[config.mk]
export PLATFORM = asap7
export DESIGN_NAME = mp_add_seq
export DESIGN_NICKNAME = d
export VERILOG_FILES = /design/src/rtl/mp_add_seq_pkg.sv /design/src/rtl/full_adder_16bit.sv /design/src/rtl/mp_add_seq.sv
export SDC_FILE = /design/constraint.sdc
export NUM_CORES = 1
export LEC_CHECK = 0
export BUFFER_PORTS_ARGS = -buffer_cell BUFx2_ASAP7_75t_R
export CAP_MARGIN = 30
export CORE_ASPECT_RATIO = 1.4
export CORE_MARGIN = 1.2
export CORE_UTILIZATION = 52
export CORNER = TC
export DETAILED_ROUTE_END_ITERATION = 8
export GPL_TIMING_DRIVEN = 0
export PLACE_DENSITY = 0.86
export SKIP_LAST_GASP = 1
export SLEW_MARGIN = 0
export SYNTH_ARGS = -nofsm -noshare
export SYNTH_HDL_FRONTEND = slang
export SYNTH_HIERARCHICAL = 1
export SYNTH_MINIMUM_KEEP_SIZE = 0
export SYNTH_SLANG_ARGS = --single-unit
export TNS_END_PERCENT = 50
[constraint.sdc]
# times in ps, capacitances in fF
create_clock -name clk -period 920 [get_ports clk]
set_clock_uncertainty 20 [all_clocks]
set_input_delay 46 -clock clk [delete_from_list [all_inputs] [get_ports clk]]
set_output_delay 46 -clock clk [all_outputs]
set_load 2 [all_outputs]
[src/rtl/mp_add_seq_pkg.sv]
// Shared definitions for the multi-precision add/subtract sequencer:
// datapath word width, FSM state encoding and the signed-overflow rule.
package mp_add_seq_pkg;

    localparam int WORD_W = 16;

    typedef enum logic [1:0] {
        IDLE = 2'd0,
        RUN  = 2'd1,
        DONE = 2'd2
    } state_e;

    // Two's-complement overflow: operands agree in sign, result sign differs.
    function automatic logic signed_ovf(
        input logic a_msb,
        input logic b_msb,
        input logic s_msb
    );
        return (a_msb == b_msb) && (s_msb != a_msb);
    endfunction

endpackage

[src/rtl/full_adder_16bit.sv]
// 16-bit ripple-carry adder used as the shared word datapath of mp_add_seq.
module full_adder_16bit (
    input  logic [15:0] a,
    input  logic [15:0] b,
    input  logic        cin,
    output logic [15:0] sum,
    output logic        cout
);

    logic [16:0] carry_s;

    assign carry_s[0] = cin;

    for (genvar i = 0; i < 16; i++) begin : g_bit
        assign sum[i]         = a[i] ^ b[i] ^ carry_s[i];
        assign carry_s[i + 1] = (a[i] & b[i]) | (carry_s[i] & (a[i] ^ b[i]));
    end

    assign cout = carry_s[16];

endmodule

[src/rtl/mp_add_seq.sv]
// Multi-precision add/subtract sequencer: walks WORDS 16-bit words through one
// shared adder, LS word first, and returns sum/carry/overflow via valid/ready.
module mp_add_seq
    import mp_add_seq_pkg::*;
#(
    parameter int WORDS = 4,
    parameter int IDXW  = 2
) (
    input  logic                    clk,
    input  logic                    rst,
    input  logic                    start_valid,
    output logic                    start_ready,
    input  logic                    sub,
    input  logic                    cin,
    input  logic [WORD_W*WORDS-1:0] a,
    input  logic [WORD_W*WORDS-1:0] b,
    output logic                    done_valid,
    input  logic                    done_ready,
    output logic [WORD_W*WORDS-1:0] sum,
    output logic                    cout,
    output logic                    ovf
);

    localparam int              W        = WORD_W * WORDS;
    localparam logic [IDXW-1:0] LAST_IDX = IDXW'(WORDS - 1);

    if ((WORDS < 2) || ((2 ** IDXW) < WORDS)) begin : g_param_check
        $error("mp_add_seq: need WORDS >= 2 and 2**IDXW >= WORDS");
    end

    state_e              state_r;
    state_e              state_next_s;
    logic [W-1:0]        a_r;
    logic [W-1:0]        beff_r;
    logic [W-1:0]        sum_r;
    logic                carry_r;
    logic                cout_r;
    logic                ovf_r;
    logic                done_valid_r;
    logic                start_ready_r;
    logic [IDXW-1:0]     idx_r;
    logic [WORD_W-1:0]   a_word_s;
    logic [WORD_W-1:0]   b_word_s;
    logic [WORD_W-1:0]   add_sum_s;
    logic                add_cout_s;
    logic                last_s;

    // Word select for the shared adder and last-word detect.
    always_comb begin
        a_word_s = a_r[int'(idx_r) * WORD_W +: WORD_W];
        b_word_s = beff_r[int'(idx_r) * WORD_W +: WORD_W];
        last_s   = (idx_r == LAST_IDX);
    end

    full_adder_16bit u_adder (
        .a    (a_word_s),
        .b    (b_word_s),
        .cin  (carry_r),
        .sum  (add_sum_s),
        .cout (add_cout_s)
    );

    // Next-state logic; the unused encoding falls back to IDLE.
    always_comb begin
        state_next_s = state_r;
        case (state_r)
            IDLE: begin
                if (start_valid) begin
                    state_next_s = RUN;
                end else begin
                    state_next_s = IDLE;
                end
            end
            RUN: begin
                if (last_s) begin
                    state_next_s = DONE;
                end else begin
                    state_next_s = RUN;
                end
            end
            DONE: begin
                if (done_ready) begin
                    state_next_s = IDLE;
                end else begin
                    state_next_s = DONE;
                end
            end
            default: state_next_s = IDLE;
        endcase
    end

    // State register with registered handshake flags derived from next state.
    always_ff @(posedge clk or posedge rst) begin
        if (rst) begin
            state_r       <= IDLE;
            start_ready_r <= 1'b1;
            done_valid_r  <= 1'b0;
        end else begin
            state_r       <= state_next_s;
            start_ready_r <= (state_next_s == IDLE);
            done_valid_r  <= (state_next_s == DONE);
        end
    end

    // Operand capture, per-word accumulation and final carry/overflow.
    always_ff @(posedge clk or posedge rst) begin
        if (rst) begin
            a_r     <= {W{1'b0}};
            beff_r  <= {W{1'b0}};
            sum_r   <= {W{1'b0}};
            carry_r <= 1'b0;
            cout_r  <= 1'b0;
            ovf_r   <= 1'b0;
            idx_r   <= {IDXW{1'b0}};
        end else begin
            case (state_r)
                IDLE: begin
                    if (start_valid) begin
                        a_r     <= a;
                        beff_r  <= sub ? ~b : b;
                        carry_r <= sub ? 1'b1 : cin;
                        sum_r   <= {W{1'b0}};
                        idx_r   <= {IDXW{1'b0}};
                    end
                end
                RUN: begin
                    sum_r[int'(idx_r) * WORD_W +: WORD_W] <= add_sum_s;
                    carry_r <= add_cout_s;
                    if (last_s) begin
                        // Top carry leaves through cout only; the index parks at 0.
                        cout_r <= add_cout_s;
                        ovf_r  <= signed_ovf(a_r[W-1], beff_r[W-1], add_sum_s[WORD_W-1]);
                        idx_r  <= {IDXW{1'b0}};
                    end else begin
                        idx_r  <= idx_r + {{(IDXW-1){1'b0}}, 1'b1};
                    end
                end
                DONE: begin
                    cout_r <= cout_r;
                end
                default: begin
                    idx_r <= {IDXW{1'b0}};
                end
            endcase
        end
    end

    assign start_ready = start_ready_r;
    assign done_valid  = done_valid_r;
    assign sum         = sum_r;
    assign cout        = cout_r;
    assign ovf         = ovf_r;

endmodule

### After elaboration in Yosys (flattened, before gate mapping)

Cells that the tools add are included.

| word-level totals | value |
|---|---|
| bits in registers | 201 |
| latch bits | 0 |
| memory bits (writable) | 0 |
| ROM bits | 0 |
| bits of input ports | 134 |
| output and inout port bits | 68 |
| word-level logic and storage cells | 127 |
| memories | 0 |

| cells by class | value |
|---|---|
| $add $sub $neg | 2 |
| $mul | 0 |
| divide/modulo/power cells | 0 |
| magnitude comparators | 0 |
| equal/unequal tests | 7 |
| shift-type cells | 4 |
| multiplexer cells | 14 |
| bitwise gates (word level) | 82 |
| reductions and logical operators | 8 |

Operators by type and width:

| operator | count |
|---|---|
| two-way mux 64 bit | 2 |
| case mux 64 bit (2 select lines) | 1 |
| variable part select 64 x 7 -> 16 bit | 2 |
| bitwise mux 64 bit | 1 |
| inverter 64 bit | 1 |
| variable shift 16 x 33 -> 64 bit, first input constant | 1 |
| variable part select 16 x 33 -> 64 bit | 1 |
| negation 6 -> 33 bit | 1 |
| AND 1 bit | 32 |
| bitwise XOR 1 bit | 32 |
| OR 1 bit | 16 |
| case mux 2 bit (3 select lines) | 2 |
| two-way mux 2 bit | 4 |
| AND reduction 2 bit | 4 |
| equality test 2 bit, second input constant | 3 |
| zero test 2 bit | 2 |
| two-way mux 1 bit | 3 |
| adder 2 x 1 -> 2 bit, second input constant | 1 |
| equality test 2 x 1 -> 1 bit, second input constant | 1 |
| inequality test 2 bit, second input constant | 1 |
| case mux 1 bit (2 select lines) | 1 |
| nonzero test 2 bit | 1 |
| equality test 1 bit | 1 |
| logical AND 1 bit | 1 |
| 2 further kinds | 2 |

### Logic depth before layout (Yosys ltp)

Gate-level depths: netlist of the first run.

| logic depth | value |
|---|---|
| word-level depth | 36 |
| gate-level depth with buffers | 40 |
| mapped depth without buffers | 38 |

### Cells and area by module

The synthesis of the first run kept the hierarchy.

By module, submodules not included:

| module | times used | cells an instance | area an instance (um^2) |
|---|---|---|---|
| mp_add_seq | 1 | 990 | 153.075 |
| full_adder_16bit | 1 | 48 | 5.599 |

### Worst setup path after synthesis of the first run

Ideal clock, no wire load.

| path | value |
|---|---|
| path type | flip-flop to flip-flop |
| from | register idx_r[0] |
| to | register ovf_r, in the netlist ovf |
| library setup time | 8.4 ps |
| arrival | 992.4 ps |
| setup slack | -100.8 ps |
| stages on the path, launching flop included | 41 |
| buffers on the path | 3 |
| cells stage by stage | DFFASRHQNx1 -> BUFx6f -> BUFx6f -> BUFx3 -> OA211x2 -> AO21x1 -> FAx1 -> INVx3 -> FAx1 -> INVx3 -> FAx1 -> INVx3 -> FAx1 -> INVx3 -> FAx1 -> INVx3 -> FAx1 -> INVx3 -> (+5 left out) -> INVx3 -> FAx1 -> INVx3 -> FAx1 -> INVx3 -> FAx1 -> INVx3 -> FAx1 -> INVx3 -> FAx1 -> INVx3 -> FAx1 -> INVx3 -> FAx1 -> INVx3 -> NOR3x1 -> OR5x1 -> OA21x2 |

| on the way | value |
|---|---|
| word-level cells in the longest chain between the ends | 35 |
| elaborated cells on any way between the ends | 68 |
| classes of those cells | eq/ne (2); shift (2); bitwise (62); reduce/logical (2) |

RTL lines:

| what | RTL line | RTL |
|---|---|---|
| start, declared | mp_add_seq.sv:41 | `logic [IDXW-1:0] idx_r;` |
| start signal, assigned | mp_add_seq.sv:114 | `idx_r <= {IDXW{1'b0}};` |
| start signal, assigned | mp_add_seq.sv:123 | `idx_r <= {IDXW{1'b0}};` |
| start signal, assigned | mp_add_seq.sv:133 | `idx_r <= {IDXW{1'b0}};` |
| variable part select 64 x 7 -> 16 bit * | mp_add_seq.sv:51 | `b_word_s = beff_r[int'(idx_r) * WORD_W +: WORD_W];` |
| named net b_word_s[0] | mp_add_seq.sv:43 | `logic [WORD_W-1:0] b_word_s;` |
| bitwise XOR 1 bit | full_adder_16bit.sv:16 | `assign carry_s[i + 1] = (a[i] & b[i]) \| (carry_s[i] & (a[i] ^ b[i]));` |
| AND 1 bit | full_adder_16bit.sv:16 |  |
| OR 1 bit * | full_adder_16bit.sv:16 |  |
| AND 1 bit * | full_adder_16bit.sv:16 |  |
| OR 1 bit * | full_adder_16bit.sv:16 |  |
| AND 1 bit * | full_adder_16bit.sv:16 |  |
| (+21 left out) | n/a |  |
| AND 1 bit * | full_adder_16bit.sv:16 |  |
| OR 1 bit * | full_adder_16bit.sv:16 |  |
| AND 1 bit * | full_adder_16bit.sv:16 |  |
| OR 1 bit * | full_adder_16bit.sv:16 |  |
| bitwise XOR 1 bit * | full_adder_16bit.sv:15 | `assign sum[i] = a[i] ^ b[i] ^ carry_s[i];` |
| named net add_sum_s[15] | mp_add_seq.sv:44 | `logic [WORD_W-1:0] add_sum_s;` |
| inequality test 1 bit * | mp_add_seq_pkg.sv:19 | `return (a_msb == b_msb) && (s_msb != a_msb);` |
| logical AND 1 bit * | mp_add_seq_pkg.sv:19 |  |
| end signal, assigned | mp_add_seq.sv:132 | `ovf_r <= signed_ovf(a_r[W-1], beff_r[W-1], add_sum_s[WORD_W-1]);` |
| end, declared | mp_add_seq.sv:38 | `logic ovf_r;` |

Mark *: on every way through the listed nets, which the timed path passes. The rest lies on a longest branch.
A chain may end at the register's enable or synchronous reset.

### Final worst setup path of the first run

| path | value |
|---|---|
| from | register idx_r[1] |
| to | register ovf_r, in the netlist ovf |

The elaborated chain is that of the path after synthesis.

==> metrics, run 1 <==
critical path type reg -> reg; vias 13000; most frequent cells in the layout BUFx2 (561), DFFASRHQNx1 (200), TIEHIx1 (200); most common cell after layout, fill and taps aside BUFx2; total power 1.92 mW; slowest stage delay, CP 78 ps; fin cells 1969; Critical Path RT 983 ps; Hold EP beff_r[52]; # fillers 1220; Worst Setup End Kind register; Final Cycle Share 1.14; vias in the first global route 12520; failing checks setup timing; P per Cell Area 8730 nW/um^2; Mapped Cells 1038; vias per cell 6.60; num rows 75; adder and majority cell fraction of the synthesized area 0.0206; static leakage 159 nW; arrival time worst endpoint 1108 ps; Initial DRC Count 268; Reg2Reg Depth 39; Setup crit start kind register; PortBufs 200; Hold Path Cell Cnt 3; Pins Over Slew Limit 0; reg-to-reg slack, setup -125 ps; Ys Warns 33; drt pass-1 iters 4; Unique masters post-synth 36; CTS tree built; first-pass GRT wire length 6.60 mm; Compound-Gate Fraction of Synth Area 0.207; ANT cells 0; I/O pin total 202; antenna viol nets, final 0; DP Cell Count 1590; clk sink count 200; worst hold-check slack 7.55 ps; Final Hold Fails 0; Initial Util 0.533; mapped cell area 159 sq um; post-detail-place hpwl 3.05 mm; fin nets 1956; die height 23.1 microns; WL M4 470 microns; core area 297 sq um; total gr overflow 0; CTS buffer count 17; worst skew pair latency 90 ps; crit-path leading delay family adder cells; min-delay worst type in -> reg; worst hold start sub; Area Growth Syn to Fin 38.8%; Fmax 0.957 GHz; Synth area leaders DFFASRHQNx1 (48%), NAND2x1 (8.9%), OA21x2 (8.4%); Buf+Inv Stages, Crit Path 19; clock root cell BUFx4; WL final 4.29 mm; storage element area 75.8 sq um; Max Cap Violations 0; CP Max Fanout 10; layout cell share with drive strength beyond 1 0.562; slew margin rel. 0.481; # setup viols final 12; DRT M2 WL 1.20 mm; M3 WL 2.44 mm; largest net degree at the start of global routing 63; r2r endpoint ovf; setup TNS -892 ps; r2r startpoint idx_r[1]; Die ar. 396 sq um; total track usage 0.132; unrepaired setup endpoints after global routing yes; Synth top area share 0.478; Worst Slack Setup Final -125 ps; CTS clk-pin slew, worst paths 20 ps; wire per inst 2.18 microns; sequential share of the synthesized area 0.478; area of the multi-input gates 68.7 sq um; outcome finished with violations; pre-CTS WS -153 ps; Post-Syn Area per Cell 0.153 sq um; Synth Register Bits 200; simple-gate portion of the synthesized area 0.137; top cell type by total area after synthesis DFFASRHQNx1; maximum clock path buffer count 2; drt drc 0; H-tree levels 4; XOR/XNOR Fraction of Synth Area 0.0657; Die Width 17.2 microns; Worst-Margin Slew 166 ps; Max rail drop VDD 4.98 mV; GPL Wtd Cong 0.560; main combinational cell family by area after synthesis compound AO/OA/AOI/OAI gates; fin crit period 1045 ps; Slowest cell on crit path DFFASRHQNx1
[synth_stat cells]
cell type / instances
NAND2x1: 162
AO22x1: 7
OA211x2: 33
AO21x1: 40
OAI21x1: 33
AOI21x1: 2
OR5x1: 1
AO32x2: 20
INVx1: 103
NAND3x2: 1
OA21x2: 130
BUFx2: 40
AND3x1: 2
AO32x1: 13
INVx4: 1
NOR3x1: 1
DFFASRHQNx1: 200
BUFx3: 20
OR2x2: 33
BUFx4f: 2
OR4x1: 1
TIEHIx1: 1
AO22x2: 10
XOR2x2: 65
INVx3: 33
AND5x1: 16
OR3x1: 2
AND3x2: 1
OA31x2: 3
AND2x2: 17
NOR2x1: 1
OR4x2: 1
AO21x2: 10
BUFx12f: 1
FAx1: 16
BUFx6f: 16
[flip-flops by register name, summed over array words and instances (netlist names)]
register and cells:
state_r 1, idx_r 2, cout 1, done_valid 1
beff_r 64, a_r 64, start_ready 1, carry_r 1
ovf 1, sum 64
[what timing repair did]
action	in CTS	in global routing
setup buffers	18	0
endpoints found under the setup margin	16	16
gates resized for setup	12	2
pin swaps	5	3
hold endpoints to repair	171	4
hold buffers	325	4
gates cloned	0	0
[where the power goes]
| part | switching (mW) | leakage [nW] | internal [mW] |
|---|---|---|---|
| clock network | 0.102 | 7.33 | 0.0940 |
| registers | 0.0794 | 36.0 | 0.427 |
| logic | 0.623 | 116 | 0.595 |
[kinds of logic (layout without fill, tap and decap cells)]
group           Yosys count  in the layout
fa+ha+maj                16             16
buf+inv                 216            798
other cells               1            200
compound gates          301            301
flops                   200            200
simple gates            239            239
xor+xnor                 65             65
[through the flow]
step / utilization / cell area [sq um]
floorplan: - / 168
global placement: 0.628 / 187
detailed placement: 0.632 / 188
CTS: 0.739 / 220
global route: 0.740 / 220
finish: 0.740 / 220
[layout make-up]
class | count | area share
well taps | 150 | 0.0199
multi-input cells | 621 | 0.312
flip-flops and latches | 200 | 0.344
clock buffers | 20 | 0.0173
plain buffers | 79 | 0.0371
clock inverters | 12 | 0.00887
inverters | 137 | 0.0320
tie cells | 200 | 0.0397
repair buffers | 550 | 0.189
[worst register-to-register path: cells and delay by family, from the launching register on]
kind	cells	stage delay (ps)
adder cells (fa/ha/maj)	16	522
AO/OA/AOI/OAI	2	52
AND/OR/NAND/NOR	2	71
buffers and inverters	19	299
flip-flops	1	78
[metal layers]
metal / track usage / share of wire / vias up
M7: 0 / 0 / -
M6: 0 / 0 / 0
M5: 0.0386 / 0.040 / 0
M4: 0.0299 / 0.11 / 126
M3: 0.314 / 0.57 / 1040
M2: 0.251 / 0.28 / 7141
M1: - / - / 4693
[how the worst max path moves through the flow]
stage | to | slack (ps) | cells after the start | from
after CTS | ovf | -122 | 40 | idx_r[0]
after floorplan | ovf | -92 | 40 | idx_r[0]
final | ovf | -125 | 39 | idx_r[1]
after global placement | ovf | -144 | 39 | idx_r[1]
after global routing | ovf | -166 | 40 | idx_r[0]
after detailed placement | ovf | -153 | 39 | idx_r[1]
Note: power is estimated with default switching activity, not from simulation.
==> inputs of run 2 (changes only) <==
Settings changed: SKIP_LAST_GASP 1 to unset.
==> metrics, run 2 (same netlist as run 1, synthesis figures left out) <==
Initial Util 0.533 (unchanged); Die Width 17.2 microns (unchanged); fin nets 1956 (unchanged); Setup crit start kind register (unchanged); unrepaired setup endpoints after global routing yes (unchanged); Final Hold Fails 0 (unchanged); post-detail-place hpwl 3.05 mm (unchanged); CTS clk-pin slew, worst paths 21 ps (was 20 ps); Critical Path RT 982 ps (was 983 ps); Die ar. 396 sq um (unchanged); worst skew pair latency 90 ps (about the same); die height 23.1 microns (unchanged); P per Cell Area 8750 nW/um^2 (was 8730 nW/um^2); Worst Slack Setup Final -125 ps (about the same); arrival time worst endpoint 1107 ps (was 1108 ps); most common cell after layout, fill and taps aside BUFx2 (unchanged); area of the multi-input gates 68.7 sq um (unchanged); # fillers 1218 (was 1220); Area Growth Syn to Fin 38.8% (about the same); Final Cycle Share 1.14 (about the same); Initial DRC Count 262 (was 268); Worst Setup End Kind register (unchanged); drt drc 0 (unchanged); vias in the first global route 12514 (was 12520); CP Max Fanout 7 (was 10); H-tree levels 4 (unchanged); worst hold-check slack 7.70 ps (was 7.55 ps); num rows 75 (unchanged); maximum clock path buffer count 2 (unchanged); storage element area 75.8 sq um (unchanged); clk sink count 200 (unchanged); drt pass-1 iters 4 (unchanged); slew margin rel. 0.473 (was 0.481); Slowest cell on crit path DFFASRHQNx1 (unchanged); clock root cell BUFx4 (unchanged); slowest stage delay, CP 69 ps (was 78 ps); min-delay worst type in -> reg (unchanged); Max rail drop VDD 5.22 mV (was 4.98 mV); Pins Over Slew Limit 0 (unchanged); total track usage 0.132 (about the same); static leakage 159 nW (about the same); layout cell share with drive strength beyond 1 0.562 (unchanged); ANT cells 0 (unchanged); most frequent cells in the layout BUFx2 (561), DFFASRHQNx1 (200), TIEHIx1 (200) (unchanged); Worst-Margin Slew 169 ps (was 166 ps); total power 1.93 mW (was 1.92 mW); wire per inst 2.17 microns (was 2.18 microns); Max Cap Violations 0 (unchanged); failing checks setup timing (unchanged); Crit. Startpoint idx_r[0] (was idx_r[1]); fin crit period 1045 ps (about the same); first-pass GRT wire length 6.60 mm (about the same); critical path type reg -> reg (unchanged); Fmax 0.957 GHz (about the same); WL final 4.28 mm (was 4.29 mm); vias 12969 (was 13000); largest net degree at the start of global routing 63 (unchanged); worst hold start sub (unchanged); GPL Wtd Cong 0.560 (unchanged); r2r startpoint idx_r[0] (was idx_r[1]); total gr overflow 0 (unchanged); vias per cell 6.59 (was 6.60); outcome finished with violations (unchanged); PortBufs 200 (unchanged); I/O pin total 202 (unchanged); CTS tree built (unchanged); # setup viols final 12 (unchanged); final core utilization 0.740 (about the same); antenna viol nets, final 0 (unchanged); core area 297 sq um (unchanged); CTS buffer count 17 (unchanged)
## run 2: path summary, 6_finish.rpt
path	endpoint	slack, ps	cells after the start
min reg2reg	sum[53]	48	2
max in group asynchronous	a_r[41]	762	7
min in group asynchronous	a_r[22]	13	6
min	beff_r[54]	8	3
max	ovf	-125	40
max reg2reg	ovf	-125	40
## run 2: power breakdown
group	internal (mW)	switching (mW)	total, mW
clock	0.0940	0.103	0.197
combinational	0.599	0.625	1.22
sequential	0.427	0.0794	0.507
total	1.12	0.807	1.93
## run 2: critical path: cells and delay by family (launching register included)
kind | cells | cell delay [ps]
compound gates | 3 | 80
buf+inv | 19 | 273
simple gates | 2 | 70
flops | 1 | 69
fa+ha+maj | 16 | 520
## run 2: area by class of cell
cell class / instances / share of cell area
Sequential cell: 200 / 0.344
Multi-Input combinational cell: 621 / 0.312
Timing Repair Buffer: 550 / 0.189
Tie cell: 200 / 0.0397
Buffer: 79 / 0.0371
Inverter: 137 / 0.0320
Tap cell: 150 / 0.0199
Clock buffer: 20 / 0.0173
Clock inverter: 12 / 0.00887
## run 2: what timing repair did
action	CTS	global route
hold buffers	325	4
hold endpoints to repair	171	4
resized for setup	13	2
setup endpoints to repair	16	16
pin swaps	6	5
setup buffers	18	0
## run 2: layer usage
metal	wire, microns	global-route usage	part of all wire	vias to the layer above
M4	483	0.0300	0.11	122
M5	175	0.0394	0.041	0
M2	1200	0.252	0.28	7076
M1	-	-	-	4694
M3	2430	0.313	0.57	1077
M6	0	0	0	0
M7	0	0	0	-
## run 2: through the flow
stage	TNS, ps	std cells	instance area [sq um]	setup slack [ps]
after floorplan	-389	1237	168	-91.8
after global placement	-1077	1587	187	-144
after detailed placement	-1104	1590	188	-153
after CTS	-854	1965	220	-122
after global routing	-1455	1969	220	-166
final	-888	1969	220	-125
==> inputs of run 3 (changes only) <==
Settings changed: CORE_MARGIN 1.2 to 1, TNS_END_PERCENT 50 to 5.
==> metrics, run 3 (same netlist as run 1, synthesis figures left out) <==
Initial DRC Count 226 (was 262); CTS buffer count 17 (unchanged); design area 219 sq um (was 220 sq um); min-delay worst type in -> reg (unchanged); drt drc 0 (unchanged); vias in the first global route 12270 (was 12514); fin cells 1955 (was 1969); Final Hold Fails 0 (unchanged); WL final 4.10 mm (was 4.28 mm); clock root cell BUFx4 (unchanged); Max Cap Violations 0 (unchanged); Slowest cell on crit path DFFASRHQNx1 (unchanged); critical path type reg -> reg (unchanged); Setup crit start kind register (unchanged); Worst Slack Setup Final -137 ps (was -125 ps); Pins Over Slew Limit 0 (unchanged); DP Cell Count 1592 (was 1590); arrival time worst endpoint 1117 ps (was 1107 ps); PortBufs 200 (unchanged); CTS clk-pin slew, worst paths 19 ps (was 21 ps); maximum clock path buffer count 2 (unchanged); Worst-Margin Slew 100 ps (was 169 ps); CP Max Fanout 10 (was 7); fin crit period 1057 ps (was 1045 ps); vias 12698 (was 12969); Area Growth Syn to Fin 37.8% (was 38.8%); die height 22.7 microns (was 23.1 microns); clk sink count 200 (unchanged); total track usage 0.133 (was 0.132); Final Cycle Share 1.15 (was 1.14); Fmax 0.947 GHz (was 0.957 GHz); Initial Util 0.526 (was 0.533); num rows 76 (was 75); ANT cells 0 (unchanged); total gr overflow 0 (unchanged); I/O pin total 202 (unchanged); # fillers 1343 (was 1218); Critical Path RT 981 ps (was 982 ps); first-pass GRT wire length 6.33 mm (was 6.60 mm); most frequent cells in the layout BUFx2 (561), DFFASRHQNx1 (200), TIEHIx1 (200) (unchanged); post-detail-place hpwl 3.02 mm (was 3.05 mm); outcome finished with violations (unchanged); drt pass-1 iters 4 (unchanged); slowest stage delay, CP 68 ps (was 69 ps); Die Width 16.8 microns (was 17.2 microns); vias per cell 6.50 (was 6.59); Worst Setup End Kind register (unchanged); Placed Instance Area 188 sq um (about the same); pre-CTS WS -166 ps (was -153 ps); Die ar. 380 sq um (was 396 sq um); core area 301 sq um (was 297 sq um); CTS tree built (unchanged); fin nets 1940 (was 1956); Max rail drop VDD 3.99 mV (was 5.22 mV); antenna viol nets, final 0 (unchanged); largest net degree at the start of global routing 63 (unchanged); slew margin rel. 0.686 (was 0.473); static leakage 157 nW (was 159 nW); layout cell share with drive strength beyond 1 0.558 (was 0.562); P per Cell Area 8600 nW/um^2 (was 8750 nW/um^2); wire per inst 2.10 microns (was 2.17 microns); worst hold-check slack 3.60 ps (was 7.70 ps); failing checks setup timing (unchanged); # setup viols final 15 (was 12); most common cell after layout, fill and taps aside BUFx2 (unchanged); worst skew pair latency 89 ps (was 90 ps); GPL Wtd Cong 0.563 (was 0.560); unrepaired setup endpoints after global routing yes (unchanged); H-tree levels 4 (unchanged)
[run 3: cell types whose count changed in the layout (fill, tap and decap cells not counted)]
cell / delta
BUFx8: +2
BUFx24: -1
BUFx6f: -3
AND5x1: +1
INVx5: +2
BUFx10: -1
BUFx16f: +1
INVx6: -3
CKINVDCx6p67: +1
AND5x2: -1
BUFx3: -14
[run 3: per-layer routing]
metal  wire, microns  share of wire  track usage  vias to the layer above
M1                 -              -            -                     4662
M2              1140           0.28        0.252                     6885
M3              2320           0.57        0.316                     1014
M4               454           0.11       0.0272                      137
M5               188          0.046       0.0447                        0
M6                 0              0            0                        0
M7                 0              0            0                        -
[run 3: stage by stage]
step / power (mW) / TNS (ps) / utilization
2_1_floorplan: 1.40 / -487 / -
4_1_cts: 1.86 / -925 / 0.723
3_5_place_dp: 1.59 / -1303 / 0.623
6_report: 1.88 / -957 / 0.726
5_1_grt: 1.94 / -1461 / 0.726
3_3_place_gp: 1.57 / -1285 / 0.618
[run 3: area by class of cell]
class | count | area (sq um) | share of cell area
Multi-Input combinational cell | 621 | 68.5 | 0.313
Inverter | 137 | 7.06 | 0.0323
Timing Repair Buffer | 534 | 40.0 | 0.183
Tie cell | 200 | 8.75 | 0.0400
Clock inverter | 12 | 2.16 | 0.00987
Tap cell | 152 | 4.43 | 0.0203
Sequential cell | 200 | 75.8 | 0.347
Buffer | 79 | 8.12 | 0.0371
Clock buffer | 20 | 3.89 | 0.0178
[run 3: path summary, 6_finish.rpt]
kind	from	end	slack, ps	cells after the start
min	b[3]	beff_r[3]	4	4
max in group asynchronous	rst	beff_r[53]	735	7
max	idx_r[0]	ovf	-137	40
min reg2reg	sum[58]	sum[58]	48	2
max reg2reg	idx_r[0]	ovf	-137	40
min in group asynchronous	rst	carry_r	7	5
[run 3: repair_timing]
item,CTS,global route
pin swaps,8,2
setup buffers,3,2
resized for setup,12,4
hold buffers,321,5
setup endpoints to repair,16,16
hold endpoints to repair,179,5
[run 3: report_power, final]
group | internal, mW | switching, mW | total (mW)
clock network | 0.0956 | 0.103 | 0.199
registers | 0.427 | 0.0815 | 0.509
logic | 0.563 | 0.611 | 1.17
total | 1.09 | 0.795 | 1.88
[run 3: critical path: cells and delay by family (launching register included)]
kind | cells | cell delay [ps]
adder cells (fa/ha/maj) | 16 | 522
flip-flops | 1 | 68
buffers and inverters | 19 | 282
AO/OA/AOI/OAI | 3 | 79
AND/OR/NAND/NOR | 2 | 70
